==> config.mk <==
export PLATFORM = ihp-sg13g2
export DESIGN_NAME = uart_echo_engine_flat
export DESIGN_NICKNAME = d
export VERILOG_FILES = /design/src/rtl/uart_echo_pkg.sv /design/src/rtl/uart_echo_if.sv /design/src/rtl/echo_line_buf.sv /design/src/rtl/uart_echo_engine.sv /design/src/flat_wrapper.sv
export SDC_FILE = /design/constraint.sdc
export NUM_CORES = 1
export LEC_CHECK = 0
export ABC_AREA = 1
export BUFFER_PORTS_ARGS = -buffer_cell sg13g2_buf_2
export CAP_MARGIN = 10
export CORE_MARGIN = 30
export CORE_UTILIZATION = 56
export DETAILED_ROUTE_END_ITERATION = 8
export PLACE_DENSITY = 0.86
export SLEW_MARGIN = 30
export SYNTH_ARGS = -nofsm -noshare
export SYNTH_HDL_FRONTEND = slang
export SYNTH_SLANG_ARGS = --single-unit
export TNS_END_PERCENT = 5
==> constraint.sdc <==
create_clock -name clk_100MHz -period 1.6 [get_ports clk_100MHz]
set_input_delay 0.08 -clock clk_100MHz [delete_from_list [all_inputs] [get_ports clk_100MHz]]
set_output_delay 0.08 -clock clk_100MHz [all_outputs]
set_load 0.1 [all_outputs]
==> src/rtl/uart_echo_pkg.sv <==
// Shared encodings for the UART echo engine: FSM states, echo modes and ASCII constants.

package uart_echo_pkg;

   typedef enum logic [1:0] {
      IDLE     = 2'd0,
      HOLD     = 2'd1,
      EMIT     = 2'd2,
      TERM_OUT = 2'd3
   } state_e;

   typedef enum logic [1:0] {
      MODE_PASS  = 2'b00,
      MODE_UPPER = 2'b01,
      MODE_LINE  = 2'b10,
      MODE_REV   = 2'b11
   } mode_e;

   localparam logic [7:0] ASCII_LOWER_A   = 8'h61;
   localparam logic [7:0] ASCII_LOWER_Z   = 8'h7A;
   localparam logic [7:0] ASCII_CASE_DIFF = 8'h20;

endpackage

==> src/rtl/uart_echo_if.sv <==
// FIFO-side handshake bundle: RX FIFO read port and TX FIFO write port.
// master = echo engine, slave = FIFO side.

interface uart_echo_if #(
   parameter int unsigned DBITS = 8
);
   logic             rx_empty;
   logic [DBITS-1:0] rx_data;
   logic             rd_uart;
   logic             tx_full;
   logic             wr_uart;
   logic [DBITS-1:0] tx_data;

   modport master (
      input  rx_empty, rx_data, tx_full,
      output rd_uart, wr_uart, tx_data
   );

   modport slave (
      output rx_empty, rx_data, tx_full,
      input  rd_uart, wr_uart, tx_data
   );
endinterface

==> src/rtl/echo_line_buf.sv <==
// Line buffer: LINE_DEPTH x DBITS register array, one synchronous write port,
// one asynchronous read port.

module echo_line_buf #(
   parameter int unsigned DBITS      = 8,
   parameter int unsigned LINE_DEPTH = 64,
   parameter int unsigned LINE_AW    = 6
) (
   input  logic               clk,
   input  logic               we,
   input  logic [LINE_AW-1:0] waddr,
   input  logic [DBITS-1:0]   wdata,
   input  logic [LINE_AW-1:0] raddr,
   output logic [DBITS-1:0]   rdata
);

   logic [DBITS-1:0] mem [LINE_DEPTH];

   always_ff @(posedge clk) begin
      if (we) mem[waddr] <= wdata;
   end

   assign rdata = mem[raddr];

endmodule

==> src/rtl/uart_echo_engine.sv <==
// Echo engine between RX FIFO and TX FIFO: pass, upper-case, line and reversed-line modes.
// Optional statistics counters enabled by the UART_ECHO_STATS_EN macro.

module uart_echo_engine
   import uart_echo_pkg::*;
#(
   parameter int unsigned DBITS      = 8,
   parameter int unsigned LINE_DEPTH = 64,
   parameter int unsigned LINE_AW    = 6,
   parameter logic [7:0]  TERM       = 8'h0D,
   parameter int unsigned CNT_BITS   = 16
) (
   input  logic                clk_100MHz,
   input  logic                reset_btn,
   input  logic [1:0]          mode,
   uart_echo_if.master         fifo,
   output logic                busy,
`ifdef UART_ECHO_STATS_EN
   output logic [CNT_BITS-1:0] rx_count,
   output logic [CNT_BITS-1:0] tx_count,
`endif
   output logic                line_ovf
);

   localparam logic [DBITS-1:0] TermW = DBITS'(TERM);
   localparam logic [LINE_AW:0] Full  = (LINE_AW + 1)'(LINE_DEPTH);

   state_e             state_q, state_d;
   mode_e              mode_q, mode_eff;
   logic [LINE_AW:0]   cnt_q, cnt_d;
   logic [LINE_AW-1:0] idx_q, idx_d;
   logic [DBITS-1:0]   byte_q, byte_d;
   logic [DBITS-1:0]   up_data, buf_rdata, txd;
   logic               busy_q, line_ovf_q, ovf, buf_we, rd, wr, rev, last;

   // The new mode only takes effect between lines, including for the word popped now.
   assign mode_eff = (state_q == IDLE && cnt_q == '0) ? mode_e'(mode) : mode_q;
   assign rev      = (mode_eff == MODE_REV);
   assign last     = rev ? (idx_q == '0) : ({1'b0, idx_q} == cnt_q - 1'b1);

   always_comb begin
      up_data = fifo.rx_data;
      if (DBITS == 8 && fifo.rx_data >= DBITS'(ASCII_LOWER_A) &&
          fifo.rx_data <= DBITS'(ASCII_LOWER_Z)) begin
         up_data = fifo.rx_data - DBITS'(ASCII_CASE_DIFF);
      end
   end

   always_comb begin
      state_d = state_q;
      cnt_d   = cnt_q;
      idx_d   = idx_q;
      byte_d  = byte_q;
      rd      = 1'b0;
      wr      = 1'b0;
      txd     = byte_q;
      buf_we  = 1'b0;
      ovf     = 1'b0;
      unique case (state_q)
         IDLE: begin
            rd = ~fifo.rx_empty;
            if (!fifo.rx_empty) begin
               if (mode_eff == MODE_PASS || mode_eff == MODE_UPPER) begin
                  byte_d  = (mode_eff == MODE_UPPER) ? up_data : fifo.rx_data;
                  state_d = HOLD;
               end else if (fifo.rx_data != TermW) begin
                  buf_we = 1'b1;
                  cnt_d  = cnt_q + 1'b1;
                  if (cnt_d == Full) begin
                     ovf     = 1'b1;
                     state_d = EMIT;
                     idx_d   = rev ? LINE_AW'(LINE_DEPTH - 1) : '0;
                  end
               end else begin
                  state_d = (cnt_q != '0) ? EMIT : TERM_OUT;
                  idx_d   = rev ? LINE_AW'(cnt_q - 1'b1) : '0;
               end
            end
         end
         HOLD: begin
            wr = ~fifo.tx_full;
            if (!fifo.tx_full) state_d = IDLE;
         end
         EMIT: begin
            txd = buf_rdata;
            wr  = ~fifo.tx_full;
            if (!fifo.tx_full) begin
               if (last) state_d = TERM_OUT;
               else      idx_d   = rev ? idx_q - 1'b1 : idx_q + 1'b1;
            end
         end
         TERM_OUT: begin
            txd = TermW;
            wr  = ~fifo.tx_full;
            if (!fifo.tx_full) begin
               cnt_d   = '0;
               state_d = IDLE;
            end
         end
         default: state_d = IDLE;
      endcase
   end

   always_ff @(posedge clk_100MHz) begin
      if (reset_btn) begin
         state_q    <= IDLE;
         mode_q     <= MODE_PASS;
         cnt_q      <= '0;
         idx_q      <= '0;
         byte_q     <= '0;
         busy_q     <= 1'b0;
         line_ovf_q <= 1'b0;
      end else begin
         state_q    <= state_d;
         mode_q     <= mode_eff;
         cnt_q      <= cnt_d;
         idx_q      <= idx_d;
         byte_q     <= byte_d;
         busy_q     <= (state_d != IDLE) || (cnt_d != '0);
         line_ovf_q <= ovf;
      end
   end

   echo_line_buf #(
      .DBITS      (DBITS),
      .LINE_DEPTH (LINE_DEPTH),
      .LINE_AW    (LINE_AW)
   ) u_line_buf (
      .clk   (clk_100MHz),
      .we    (buf_we),
      .waddr (cnt_q[LINE_AW-1:0]),
      .wdata (fifo.rx_data),
      .raddr (idx_q),
      .rdata (buf_rdata)
   );

   assign fifo.rd_uart = rd & ~reset_btn;
   assign fifo.wr_uart = wr & ~reset_btn;
   assign fifo.tx_data = txd;
   assign busy         = busy_q;
   assign line_ovf     = line_ovf_q;

`ifdef UART_ECHO_STATS_EN
   logic [CNT_BITS-1:0] rx_cnt_q, tx_cnt_q;

   always_ff @(posedge clk_100MHz) begin
      if (reset_btn) begin
         rx_cnt_q <= '0;
         tx_cnt_q <= '0;
      end else begin
         rx_cnt_q <= rx_cnt_q + CNT_BITS'(fifo.rd_uart);
         tx_cnt_q <= tx_cnt_q + CNT_BITS'(fifo.wr_uart);
      end
   end

   assign rx_count = rx_cnt_q;
   assign tx_count = tx_cnt_q;
`else
   logic unused_cnt_bits;
   assign unused_cnt_bits = ^CNT_BITS;
`endif

endmodule

==> src/flat_wrapper.sv <==
// flat-port wrapper written by rule: the top's interface ports become plain ports
module uart_echo_engine_flat import uart_echo_pkg::*;
#(
   parameter int unsigned DBITS      = 8,
   parameter int unsigned LINE_DEPTH = 64,
   parameter int unsigned LINE_AW    = 6,
   parameter logic [7:0]  TERM       = 8'h0D,
   parameter int unsigned CNT_BITS   = 16
)
  (clk_100MHz, reset_btn, mode, busy, line_ovf, fifo_rx_empty, fifo_rx_data, fifo_tx_full, fifo_rd_uart, fifo_wr_uart, fifo_tx_data);
  uart_echo_if #(.DBITS(DBITS)) fifo_i ();
  input  logic clk_100MHz;
  input  logic reset_btn;
  input  logic [1:0] mode;
  output logic busy;
  output logic line_ovf;
  input wire logic [$bits(fifo_i.rx_empty)-1:0] fifo_rx_empty;
  input wire logic [$bits(fifo_i.rx_data)-1:0] fifo_rx_data;
  input wire logic [$bits(fifo_i.tx_full)-1:0] fifo_tx_full;
  output wire logic [$bits(fifo_i.rd_uart)-1:0] fifo_rd_uart;
  output wire logic [$bits(fifo_i.wr_uart)-1:0] fifo_wr_uart;
  output wire logic [$bits(fifo_i.tx_data)-1:0] fifo_tx_data;
  assign fifo_i.rx_empty = fifo_rx_empty;
  assign fifo_i.rx_data = fifo_rx_data;
  assign fifo_i.tx_full = fifo_tx_full;
  assign fifo_rd_uart = fifo_i.rd_uart;
  assign fifo_wr_uart = fifo_i.wr_uart;
  assign fifo_tx_data = fifo_i.tx_data;
  uart_echo_engine #(.DBITS(DBITS), .LINE_DEPTH(LINE_DEPTH), .LINE_AW(LINE_AW), .TERM(TERM), .CNT_BITS(CNT_BITS)) u_core (.clk_100MHz(clk_100MHz), .reset_btn(reset_btn), .mode(mode), .fifo(fifo_i), .busy(busy), .line_ovf(line_ovf));
endmodule
# ---- Yosys cells after proc, flatten, opt, wreduce, memory -nomap -nowiden
# Memory sizes are Yosys's and may differ from the RTL's. A register that Yosys moved wholly into a read port is not among the register bits.
# Index checks and enable logic that the tools add are counted.
dict set report totals {
  in_bits 14
  ramBits 512
  wordCells 92
  memories 1
  register_bits 27
  out_inout_bits 12
}
# name depth word_bits read_ports rd_clocked_by_memory_dff write_ports line_no
set memory_table {}
lappend memory_table {u_core.u_line_buf.mem 64 8 1 1 1 echo_line_buf.sv:17} ;# logic [DBITS-1:0] mem [LINE_DEPTH];
dict set report classes {
  add_sub_neg 5
  bitwise_logic 7
  magnitude_cmp 2
  reduce_logical 17
  eq_ne 13
  n_mux 40
}
# op n
set ops {}
lappend ops {{two-way mux 6 bit} 11}
lappend ops {{two-way mux 7 bit} 4}
lappend ops {{two-way mux 2 bit} 8}
lappend ops {{two-way mux 8 bit} 2}
lappend ops {{case mux 8 bit (2 select lines)} 1}
lappend ops {{case mux 7 bit (2 select lines)} 1}
lappend ops {{nonzero test 7 bit} 2}
lappend ops {{case mux 6 bit (2 select lines)} 1}
lappend ops {{two-way mux 1 bit} 11}
lappend ops {{>= comparator 8 x 7 -> 1 bit, second input constant} 1}
lappend ops {{less-or-equal comparator 8 x 7 -> 1 bit, second input constant} 1}
lappend ops {{!= test 2 bit, second input constant} 4}
lappend ops {{!= test 8 x 4 -> 1 bit, second input constant} 1}
lappend ops {{subtractor 8 x 6 -> 8 bit, second input constant} 1}
lappend ops {{adder 7 x 1 -> 7 bit, second input constant} 1}
lappend ops {{== test 6 x 7 -> 1 bit} 1}
lappend ops {{== test 7 bit, second input constant} 1}
lappend ops {{logical NOT 7 bit} 1}
lappend ops {{subtractor 7 x 1 -> 7 bit, second input constant} 1}
lappend ops {{adder 6 x 1 -> 6 bit, second input constant} 1}
lappend ops {{== test 2 bit, second input constant} 3}
lappend ops {{logical NOT 6 bit} 1}
lappend ops {{case mux 2 bit (3 select lines)} 1}
lappend ops {{AND reduction 6 bit} 1}
lappend ops {{13 further kinds} 23}

# ---- Longest topological paths before layout
# Gate-level depths: netlist (run 1).
dict set report logic_depth {
  ltp_word 12
  mapped_depth 20
}

# ---- Modules after synthesis
# From an unflattened synthesis (run 1), not the netlist that was laid out.
dict set report hier_totals {
  cells_unflattened 3351
  area_unflattened_um2 53974.5
}
# module area_per_inst_um2 seq_area_each_um2 n_inst cells_per_inst
set by_module_without_submodules {}
lappend by_module_without_submodules {echo_line_buf 50556.4 25082.3 1 3081}
lappend by_module_without_submodules {uart_echo_engine 3418.1 1322.7 1 270}

# ---- Worst setup path after synthesis (run 1)
# Ideal clock, no wire load.
dict set report synth_path {
  kind {register to output}
  startpoint {register with a tool-made name}
  endpoint {output fifo_tx_data[0]}
  arrival_ps 1807
  stages_incl_launch_ff 13
  required_time_ps 1520
  n_path_buf 5
  path_slack_ps -287
  cell_sequence {dfrbpq_1 buf_2 inv_1 buf_1 buf_2 buf_2 buf_1 a21oi_1 o21ai_1 nand3_1 nand3_1 a221oi_1 a21oi_1}
}
# item line_no
set synth_rtl {}
lappend synth_rtl {{to (decl)} flat_wrapper.sv:22} ;# output wire logic [$bits(fifo_i.tx_data)-1:0] fifo_tx_data;

==> results of run 1 <==
registers in the layout (all words and copies together), names as in the netlist, named ones only:
signal                 count
u_core.idx_q               6
u_core.u_line_buf.mem    512
u_core.mode_q              2
u_core.busy                1
u_core.state_q             2
u_core.line_ovf            1
u_core.byte_q              8
u_core.cnt_q               7
cell usage after synthesis (all sizes together):
library cell / instances / area (µm²)
o21ai: 713 / 6470
nand2: 680 / 5000
dfrbpq: 545 / 26700
buf: 334 / 4780
nand3: 240 / 2180
a21oi: 217 / 1980
inv: 200 / 1140
nand2b: 99 / 898
nor2: 61 / 483
nor3: 40 / 370
a21o: 22 / 279
xnor2: 12 / 174
a22oi: 8 / 86.8
a221oi: 7 / 102
and2: 7 / 63.5
nand4: 7 / 76.2
mux2: 5 / 90.7
nor4: 5 / 65.3
and3: 4 / 50.8
nor2b: 4 / 36.3
nand3b: 3 / 38.1
tiehi: 1 / 7.26
xor2: 1 / 14.5
report_power, final:
group / switching [mW] / internal, mW
Sequential: 0.124 / 18.9
Clock: 4.50 / 8.89
Combinational: 1.63 / 0.918
how the worst min path moves through the flow:
stage | start | endpoint | slack [ns] | depth (start not counted)
global placement | reset_btn | u_core.cnt_q[2]$_SDFF_PP0_ | 0.27 | 2
finish | fifo_rx_empty | u_core.line_ovf$_SDFF_PP0_ | 0.13 | 5
floorplan | reset_btn | u_core.busy$_SDFF_PP0_ | 0.20 | 2
global route | fifo_tx_full | u_core.state_q[0]$_SDFF_PP0_ | 0.10 | 3
detailed placement | reset_btn | u_core.busy$_SDFF_PP0_ | 0.27 | 2
CTS | fifo_tx_full | u_core.state_q[0]$_SDFF_PP0_ | 0.03 | 3
tightest hold or removal path, stage by stage:
cell    delay (ns)
buf_2         0.05
nor3_1        0.05
inv_2         0.04
buf_1         0.13
nor4_1        0.08
placed cells by master, fill, tap and decap left out, types with 8 or more instances in the layout:
| cell type | synthesis | layout |
|---|---|---|
| nor2_2 | 11 | 22 |
| xnor2_1 | 12 | 12 |
| buf_8 | 31 | 117 |
| dfrbpq_1 | 545 | 539 |
| a21o_1 | 22 | 19 |
| buf_1 | 172 | 251 |
| a21oi_2 | 2 | 38 |
| buf_4 | 77 | 115 |
| buf_16 | 33 | 118 |
| o21ai_1 | 713 | 713 |
| a21oi_1 | 215 | 179 |
| buf_2 | 21 | 141 |
| nand2_2 | 18 | 122 |
| nand2b_1 | 99 | 98 |
| a22oi_1 | 8 | 8 |
| nor3_2 | 1 | 18 |
| nand2_1 | 662 | 558 |
| nand3_1 | 240 | 240 |
| tiehi | 1 | 545 |
| nor2_1 | 50 | 39 |
| nor3_1 | 39 | 22 |
| inv_1 | 189 | 186 |
repair_timing:
item                       CTS  global route
setup buffers               25            22
hold buffers                 1             0
hold endpoints to repair     4             0
setup endpoints to repair  524           545
pin swaps                   40            70
resized for setup          165           239
routing by layer:
metal / track usage (%) / vias up / share of wire, %
Metal1: - / 12500 / -
Metal2: 30.5 / 13200 / 45
Metal3: 17.0 / 2963 / 37
Metal4: 2.10 / 144 / 17
Metal5: 0.0336 / - / 0.59
cell families (layout without fill, tap and decap cells):
logic type | after synthesis | in the layout | share of synthesized area (%)
buf+inv | 534 | 944 | 11.6
other cells | 1 | 545 | 0.0142
flops | 545 | 545 | 52.3
compound gates | 967 | 967 | 17.5
xor+xnor | 13 | 13 | 0.369
simple gates | 1150 | 1150 | 18.1
mux | 5 | 5 | 0.178
stage by stage:
stage / setup slack, ns / instances / utilization (%) / TNS [ns] / power, mW
6_report: -0.615 / 4169 / 71.1 / -110.74 / 34.9
3_5_place_dp: -0.323 / 4038 / 63.5 / -42.22 / 21.2
3_3_place_gp: -0.202 / 4037 / 63.5 / -8.52 / 21.2
2_1_floorplan: -0.0537 / 3759 / - / -1.71 / 20.4
4_1_cts: -0.515 / 4159 / 69.5 / -14.60 / 34.4
5_1_grt: -0.729 / 4169 / 71.1 / -157.75 / 35.5
layout make-up:
class                           count  share of cell area [%]
Clock inverter                      1                 0.00851
Timing Repair Buffer              645                    13.2
Inverter                          200                    1.86
Clock buffer                       98                    6.95
Sequential cell                   545                    41.8
Tie cell                          545                    6.18
Multi-Input combinational cell   2135                    30.0
==> flow_metrics.env, run 1 <==
export IMPL_status="finished with violations"
export IMPL_violations="fanout limit, setup timing"
export IMPL_hold_viol_final=0
export IMPL_avgSynthCellArea_um2=15.9
export IMPL_relSlewSlack_pct=83.9
export IMPL_wl_metal3_mm=52.6
export IMPL_detail_route_iter0_violations=3211
export IMPL_io_pin_count=26
export IMPL_drive_above_1_share_pct=17.3
export IMPL_core_area_um2=90000
export IMPL_ys_seq_area_share_pct=52.3
export IMPL_routedWlPerCell_um=33.7
export IMPL_crit_path_start_kind="flip-flop"
export IMPL_num_antenna_cells=0
export IMPL_maxCapViolations=0
export IMPL_fin_nets=4172
export IMPL_critical_path_top_delay_family="compound AO/OA/AOI/OAI gates"
export IMPL_slew_viol_final=0
export IMPL_cts_tree="done"
export IMPL_ir_worst_vdd_uv=13800
export IMPL_cts_sinks=545
export IMPL_critPathKind="reg2out"
export IMPL_fin_skew_ns=0.0160
export IMPL_path_common_cell="buf_8"
export IMPL_die_width_um=362
export IMPL_nFillCells=3351
export IMPL_hpwl_mm=82.1
export IMPL_max_stage_delay_ns=0.24
export IMPL_synth_warnings=1
export IMPL_cts_root_buf="buf_16"
export IMPL_clock_latency_ns=0.33
export IMPL_grt_pass1_vias=25600
export IMPL_syn_inst=3215
export IMPL_taps=0
export IMPL_drc=0
export IMPL_total_leakage_power_nw=2240
export IMPL_dieHeight_um=362
export IMPL_cp_cell_sequence="buf_8 > buf_4 > buf_8 > buf_8 > buf_8 > nor2b_1 > a21oi_1 > a221oi_1 > nor3_2 > o21ai_1 > nand3_1 > o21ai_1 > buf_16"
export IMPL_cts_buffer_depth=3
export IMPL_wl_metal4_mm=24.5
export IMPL_tightest_slew_ns=0.405
export IMPL_viasPerCell=6.90
export IMPL_firstDrtPassIters=5
export IMPL_grt_max_degree=17
export IMPL_grt_pass1_wl_mm=188
export IMPL_fin_area_um2=64000
export IMPL_rrSetupSlack_ns=-0.40
export IMPL_cts_made_buffers=86
export IMPL_grt_overflow_total=0
export IMPL_fanout_violations=1
export IMPL_crit_arrival_ns=2.13
export IMPL_reg2regPathDepth=14
export IMPL_initial_utilization_pct=56.8
export IMPL_ys_ff_latch=545
export IMPL_reg2reg_from="u_core.cnt_q[4]$_SDFF_PP0_"
export IMPL_min_period_over_period_pct=138
export IMPL_multi_input_area_um2=19200
export IMPL_synth_cell_types=35
export IMPL_rsz0062_at_grt="yes"
export IMPL_holdWs_ns=0.134
export IMPL_globalplace_congestion=0.484
export IMPL_slowest_stage="a221oi_1"
export IMPL_path_buf_inv=6
export IMPL_synthToLayoutAreaGrowth_pct=25.2
export IMPL_layout_setup_ws_ns=-0.615
export IMPL_cp_depth=13
export IMPL_antenna_found_initial=0
export IMPL_cts_max_level=4
export IMPL_seqCellArea_um2=26700
export IMPL_wl_mm=141
export IMPL_metal2Wirelength_mm=62.7
export IMPL_vias=28800
export IMPL_grt_usage_pct=12.0
export IMPL_cellPowerDensity_nw_per_um2=546
export IMPL_clkTransAtPathRegs_ns=0.03
export IMPL_crit_fanout=6
export IMPL_end_kind="output port"
export IMPL_syn_area_um2=51100
export IMPL_max_freq_mhz=451
export IMPL_final_setup_viol_count=539
export IMPL_hold_path_class="in2reg"
export IMPL_reg2reg_to="u_core.idx_q[1]$_SDFFE_PP0P_"
export IMPL_antenna_left=0
export IMPL_io_buffers=25
export IMPL_critPathRequiredTime_ns=1.52
export IMPL_endpoint="fifo_tx_data[5]"
export IMPL_dpl_instance_area_um2=57200
export IMPL_die_area_um2=131000
export IMPL_period_needed_ns=2.21
export IMPL_placementRows=79
No activity file was read; power rests on OpenSTA's default activity.
==> run 2: changes to the inputs <==
--- a/config.mk
+++ b/config.mk
@@ -7,11 +7,11 @@
 export LEC_CHECK = 0
 export ABC_AREA = 1
 export BUFFER_PORTS_ARGS = -buffer_cell sg13g2_buf_2
-export CAP_MARGIN = 10
+export CAP_MARGIN = 20
 export CORE_MARGIN = 30
-export CORE_UTILIZATION = 56
+export CORE_UTILIZATION = 60
 export DETAILED_ROUTE_END_ITERATION = 8
-export PLACE_DENSITY = 0.86
+export PLACE_DENSITY = 0.88
 export SLEW_MARGIN = 30
 export SYNTH_ARGS = -nofsm -noshare
 export SYNTH_HDL_FRONTEND = slang
==> constraint.sdc (replaced) <==
create_clock -name clk_100MHz -period 2.74 [get_ports clk_100MHz]
set_input_delay 0.137 -clock clk_100MHz [delete_from_list [all_inputs] [get_ports clk_100MHz]]
set_output_delay 0.137 -clock clk_100MHz [all_outputs]
set_load 0.1 [all_outputs]
==> run 2 against run 1 <==
Against the previous run: first-iteration DRC count decreased by 31%; flip-flop and latch count stayed put; power shrank 43%; the flow finishes with violations (fanout limit); worst hold slack got worse by 0.057 ns; critical path depth fell by 2; cell count fell by 5.2%; highest routed layer unchanged; design area fell by 9.1%; global-route usage fell by 0.53 points; sequential share of layout area is 4.1 points higher; non-clock buffer count fell by 217; wire length decreased by 21%.
==> flow_metrics.env, run 2 (same netlist as run 1, synthesis figures left out) <==
export IMPL_status="finished with violations"
export IMPL_violations="fanout limit"
export IMPL_largest_reg_flops=512
export IMPL_tightest_slew_ns=0.598
export IMPL_placementRows=77
export IMPL_firstDrtPassIters=5
export IMPL_instances_no_fill=3952
export IMPL_hold_viol_final=0
export IMPL_drc=0
export IMPL_crit_arrival_ns=2.44
export IMPL_top_regs="u_core.u_line_buf.mem (512), u_core.byte_q (8), u_core.cnt_q (7)"
export IMPL_top_usage_layer="Metal2"
export IMPL_taps=0
export IMPL_cts_root_buf="buf_16"
export IMPL_ir_worst_vdd_uv=18500
export IMPL_seqCellArea_um2=26700
export IMPL_viasPerCell=6.32
export IMPL_critPathRequiredTime_ns=2.60
export IMPL_metal2_usage_pct=28.6
export IMPL_antenna_left=0
export IMPL_use_metal3_pct=17.1
export IMPL_hpwl_mm=78.8
export IMPL_antenna_found_initial=1
export IMPL_cts_sinks=545
export IMPL_fanout_violations=1
export IMPL_wl_mm=111
export IMPL_core_area_um2=84800
export IMPL_grt_usage_pct=11.5
export IMPL_io_buffers=25
export IMPL_multi_input_area_um2=18500
export IMPL_relSlewSlack_pct=76.1
export IMPL_cts_made_buffers=86
export IMPL_fin_skew_ns=0.00976
export IMPL_max_freq_mhz=388
export IMPL_slew_viol_final=0
export IMPL_largest_register="u_core.u_line_buf.mem"
export IMPL_final_common_cell="o21ai_1"
export IMPL_placed_cells=3852
export IMPL_crit_path_start_kind="flip-flop"
export IMPL_grt_pass1_wl_mm=168
export IMPL_grt_max_degree=17
export IMPL_rsz0062_at_grt="no"
export IMPL_clkTransAtPathRegs_ns=0.03
export IMPL_grt_pass1_vias=23600
export IMPL_setup_tns_ns=0
export IMPL_final_setup_viol_count=0
export IMPL_final_cell_mix="713 x o21ai_1, 662 x nand2_1, 545 x tiehi, 544 x dfrbpq_1, 371 x buf_1"
export IMPL_cts_max_level=4
export IMPL_grt_use_metal4_pct=1.51
export IMPL_min_period_over_period_pct=94.2
export IMPL_power_mw=19.9
export IMPL_nFillCells=3703
export IMPL_initial_utilization_pct=60.2
export IMPL_hold_path_class="in2reg"
export IMPL_num_antenna_cells=0
export IMPL_maxCapViolations=0
export IMPL_total_leakage_power_nw=2060
export IMPL_dieHeight_um=352
export IMPL_final_util_pct=68.6
export IMPL_detail_route_iter0_violations=2200
export IMPL_grt_overflow_total=0
export IMPL_routedWlPerCell_um=28.2
export IMPL_die_width_um=352
export IMPL_post_cts_repair_setup_buffers=0
export IMPL_cts_tree="done"
export IMPL_period_needed_ns=2.58
export IMPL_cellPowerDensity_nw_per_um2=342
export IMPL_crit_fanout=8
export IMPL_clock_latency_ns=0.33
export IMPL_critPathKind="reg2out"
export IMPL_die_area_um2=124000
export IMPL_globalplace_congestion=0.504
export IMPL_cts_buffer_depth=3
export IMPL_drive_above_1_share_pct=5.06
export IMPL_vias=25000
export IMPL_synthToLayoutAreaGrowth_pct=13.9
export IMPL_io_pin_count=26
export IMPL_holdWs_ns=0.0773
export IMPL_end_kind="output port"
export IMPL_fin_nets=3955
[run 2: changes by cell type in the layout (fill, tap and decap cells not counted), moves of 11 or more]
cell     change
nand2_2    -104
nor3_1      +17
a21oi_2     -36
a21oi_1     +36
nor2_2      -11
buf_1      +120
buf_2       -94
buf_4      -114
nand2_1    +104
nor3_2      -17
buf_16      -14
nor2_1      +11
buf_8      -115
[run 2: final cells by class]
class / count / area share [%]
tie cells: 545 / 6.80
repair buffers: 428 / 5.96
flip-flops and latches: 545 / 45.9
clock buffers: 98 / 7.64
clock inverters: 1 / 0.00936
multi-input cells: 2135 / 31.7
inverters: 200 / 1.98
[run 2: metal layers]
layer / vias to the layer above / part of all wire (%) / wire length [µm]
Metal4: 38 / 11 / 12000
Metal2: 11400 / 47 / 52900
Metal3: 1598 / 41 / 46200
Metal1: 12000 / - / -
Metal5: - / 0.35 / 386
[run 2: final timing paths]
check | start | depth (start not counted) | end | slack, ns
setup / recovery | flip-flop | 11 | fifo_tx_data[2] | 0.16
hold / removal | fifo_rx_empty | 4 | u_core.line_ovf$_SDFF_PP0_ | 0.08
setup reg to reg | u_core.cnt_q[0]$_SDFF_PP0_ | 13 | u_core.u_line_buf.mem[38][3]$_DFFE_PP_ | 0.31
hold reg to reg | u_core.u_line_buf.mem[27][6]$_DFFE_PP_ | 2 | u_core.u_line_buf.mem[27][6]$_DFFE_PP_ | 0.29
[run 2: worst max-delay path, cell delays in order, from the launching register on]
cell,delay [ns]
dfrbpq_1,0.23
buf_1,0.22
buf_1,0.22
buf_1,0.22
buf_1,0.21
nand3_1,0.12
nand3_1,0.07
a21o_1,0.12
nand3_1,0.08
a21o_1,0.17
a22oi_1,0.27
buf_16,0.17
[run 2: through the flow]
stage,cell area (µm²),worst slack (ns)
after global placement,53700,0.490
after floorplan,55000,0.796
after CTS,58200,0.0834
final,58200,0.160
after global routing,58200,0.0163
after detailed placement,53700,0.437
[run 2: report_power, final]
group          switching (mW)  internal [mW]
clock network            2.50           5.19
registers              0.0764           11.0
logic                   0.795          0.335
total                    3.37           16.5
[run 2: timing repair]
item / CTS / global route
pin swaps: 0 / 3
hold endpoints to repair: 2 / 0
hold buffers: 1 / 0
gates resized for setup: 1 / 12
endpoints found under the setup margin: 1 / 5
==> run 3: changes to the inputs <==
--- a/config.mk
+++ b/config.mk
@@ -6,12 +6,12 @@
 export NUM_CORES = 1
 export LEC_CHECK = 0
 export ABC_AREA = 1
-export BUFFER_PORTS_ARGS = -buffer_cell sg13g2_buf_2
+export BUFFER_PORTS_ARGS = -buffer_cell sg13g2_buf_4
 export CAP_MARGIN = 20
 export CORE_MARGIN = 30
 export CORE_UTILIZATION = 60
 export DETAILED_ROUTE_END_ITERATION = 8
-export PLACE_DENSITY = 0.88
+export PLACE_DENSITY = 0.79
 export SLEW_MARGIN = 30
 export SYNTH_ARGS = -nofsm -noshare
 export SYNTH_HDL_FRONTEND = slang
==> run 3 against run 2 <==
Against the previous run: the run still ends with fanout limit unresolved; via count is 3.5% lower; global-route usage is 0.47 points lower; core utilization is 0.14 points higher; cell count is 0.40% higher; non-clock buffer count is 16 higher; power is 0.38% lower; critical path depth is 1 higher; clock power is 0.5% lower; combinational power is 4% lower; sequential share of layout area is 0.094 points lower; design area is 0.20% higher; largest power group unchanged; highest routed layer unchanged.
==> flow_metrics.env, run 3 (same netlist as run 1, synthesis figures left out) <==
export IMPL_status="finished with violations"
export IMPL_violations="fanout limit"
export IMPL_num_antenna_cells=0
export IMPL_routedWlPerCell_um=26.6
export IMPL_io_buffers=25
export IMPL_fin_area_um2=58300
export IMPL_nFillCells=4030
export IMPL_grt_max_degree=17
export IMPL_cts_buffer_depth=3
export IMPL_synthToLayoutAreaGrowth_pct=14.1
export IMPL_final_setup_viol_count=0
export IMPL_min_period_over_period_pct=94.5
export IMPL_rrSetupSlack_ns=0.31
export IMPL_final_cell_mix="713 x o21ai_1, 662 x nand2_1, 545 x dfrbpq_1, 545 x tiehi, 382 x buf_1"
export IMPL_reg2reg_from="u_core.cnt_q[0]$_SDFF_PP0_"
export IMPL_reg2regPathDepth=14
export IMPL_total_leakage_power_nw=1990
export IMPL_grt_usage_pct=11.0
export IMPL_taps=0
export IMPL_largest_reg_flops=512
export IMPL_wl_metal3_mm=45.7
export IMPL_viasPerCell=6.07
export IMPL_vias=24100
export IMPL_maxCapViolations=0
export IMPL_drc=0
export IMPL_cts_root_buf="buf_16"
export IMPL_cellPowerDensity_nw_per_um2=340
export IMPL_die_width_um=352
export IMPL_firstDrtPassIters=5
export IMPL_io_pin_count=26
export IMPL_drive_above_1_share_pct=5.12
export IMPL_largest_register="u_core.u_line_buf.mem"
export IMPL_metal2Wirelength_mm=52.5
export IMPL_final_util_pct=68.7
export IMPL_initial_utilization_pct=60.2
export IMPL_cts_tree="done"
export IMPL_dp_slack_ns=0.428
export IMPL_critPathKind="reg2out"
export IMPL_crit_arrival_ns=2.45
export IMPL_hpwl_mm=79.2
export IMPL_antenna_left=0
export IMPL_ir_worst_vdd_uv=25300
export IMPL_grt_overflow_total=0
export IMPL_cts_sinks=545
export IMPL_fin_skew_ns=0.00981
export IMPL_antenna_found_initial=0
export IMPL_fanout_violations=1
export IMPL_grt_pass1_wl_mm=160
export IMPL_switching_share_pct=16.7
export IMPL_power_mw=19.8
export IMPL_hold_depth=5
export IMPL_post_cts_repair_setup_buffers=0
export IMPL_wl_mm=105
export IMPL_detail_route_iter0_violations=1687
export IMPL_end_kind="output port"
export IMPL_cts_max_level=4
export IMPL_relSlewSlack_pct=70.2
export IMPL_top_regs="u_core.u_line_buf.mem (512), u_core.byte_q (8), u_core.cnt_q (7)"
export IMPL_internal_power_mw=16.5
export IMPL_max_freq_mhz=386
export IMPL_crit_fanout=8
export IMPL_clkTransAtPathRegs_ns=0.02
export IMPL_cts_made_buffers=86
export IMPL_wl_metal4_mm=7.08
export IMPL_hold_path_class="in2reg"
export IMPL_critPathRequiredTime_ns=2.60
export IMPL_fin_nets=3971
export IMPL_crit_path_start_kind="flip-flop"
export IMPL_layout_setup_ws_ns=0.149
export IMPL_period_needed_ns=2.59
export IMPL_die_area_um2=124000
export IMPL_holdCritStartpoint="mode[0]"
export IMPL_dpl_instance_area_um2=53800
export IMPL_dieHeight_um=352
export IMPL_globalplace_congestion=0.486
export IMPL_tightest_slew_ns=0.748
export IMPL_hold_viol_final=0
export IMPL_combPwrFrac_pct=5.5
export IMPL_holdWs_ns=0.119
export IMPL_clockPowerShare_pct=38.6
export IMPL_slew_viol_final=0
export IMPL_grt_pass1_vias=23100
export IMPL_rsz0062_at_grt="yes"
export IMPL_switching_power_mw=3.31
export IMPL_placementRows=77
export IMPL_final_common_cell="o21ai_1"
export IMPL_reg2reg_to="u_core.u_line_buf.mem[60][2]$_DFFE_PP_"
export IMPL_clock_latency_ns=0.33
export IMPL_hold_end="u_core.mode_q[0]$_SDFF_PP0_"
export IMPL_seq_power_share_pct=56.0
export IMPL_core_area_um2=84800
run 3: cell types whose count changed in the layout (fill, tap and decap cells not counted), sizes merged:
cell  change
buf      +16
run 3: layout make-up:
| type | instances | area [µm²] | area share [%] |
|---|---|---|---|
| multi-input cells | 2135 | 18500 | 31.7 |
| repair buffers | 444 | 3590 | 6.16 |
| clock inverters | 1 | 5.44 | 0.00934 |
| flip-flops and latches | 545 | 26700 | 45.8 |
| inverters | 200 | 1140 | 1.96 |
| clock buffers | 98 | 4450 | 7.63 |
| tie cells | 545 | 3960 | 6.78 |
run 3: what timing repair did:
item                                   in CTS  in global routing
gates resized for setup                     0                  5
hold buffers                                1                  0
endpoints found under the hold margin       2                  0
setup endpoints to repair                   0                  6
run 3: worst max-delay path by stage:
stage / start / to / slack, ns / cells past startpoint
final: flip-flop / fifo_tx_data[7] / 0.15 / 12
after global routing: flip-flop / fifo_tx_data[6] / -0.005 / 13
after CTS: flip-flop / fifo_tx_data[0] / 0.06 / 13
after detailed placement: u_core.cnt_q[0]$_SDFF_PP0_ / u_core.u_line_buf.mem[12][7]$_DFFE_PP_ / 0.43 / 14
after global placement: u_core.cnt_q[0]$_SDFF_PP0_ / u_core.u_line_buf.mem[12][4]$_DFFE_PP_ / 0.47 / 14
after floorplan: flip-flop / fifo_tx_data[0] / 0.80 / 12
run 3: power by group through the flow:
stage                     Combinational (mW)  Clock, mW  Sequential (mW)
final                                   1.08       7.65             11.1
after global routing                    1.19       7.95             11.1
after CTS                               1.05       7.67             11.1
after detailed placement                1.04          0             11.2
after global placement                  1.03          0             11.2
after floorplan                        0.720          0             11.2
run 3: per-stage QoR:
stage,TNS [ns],instances
2_1_floorplan,0,3759
3_3_place_gp,0,3868
3_5_place_dp,0,3868
4_1_cts,0,3968
5_1_grt,-0.00785,3968
6_report,0,3968
run 3: layer usage:
metal / up-vias / share of wire [%] / global-route usage (%)
Metal1: 12000 / - / -
Metal2: 11000 / 50 / 27.5
Metal3: 1039 / 43 / 17.4
Metal4: 6 / 6.7 / 0.319
Metal5: - / 0.040 / 0
run 3: critical path, stage by stage (launching register included):
cell	delay (ns)
dfrbpq_1	0.35
inv_1	0.32
buf_1	0.22
buf_2	0.14
nand2b_1	0.06
nand3_1	0.07
nand3_1	0.07
nand3_1	0.09
nand3_1	0.10
a21oi_1	0.14
nor3_1	0.25
a21o_1	0.14
buf_4	0.16
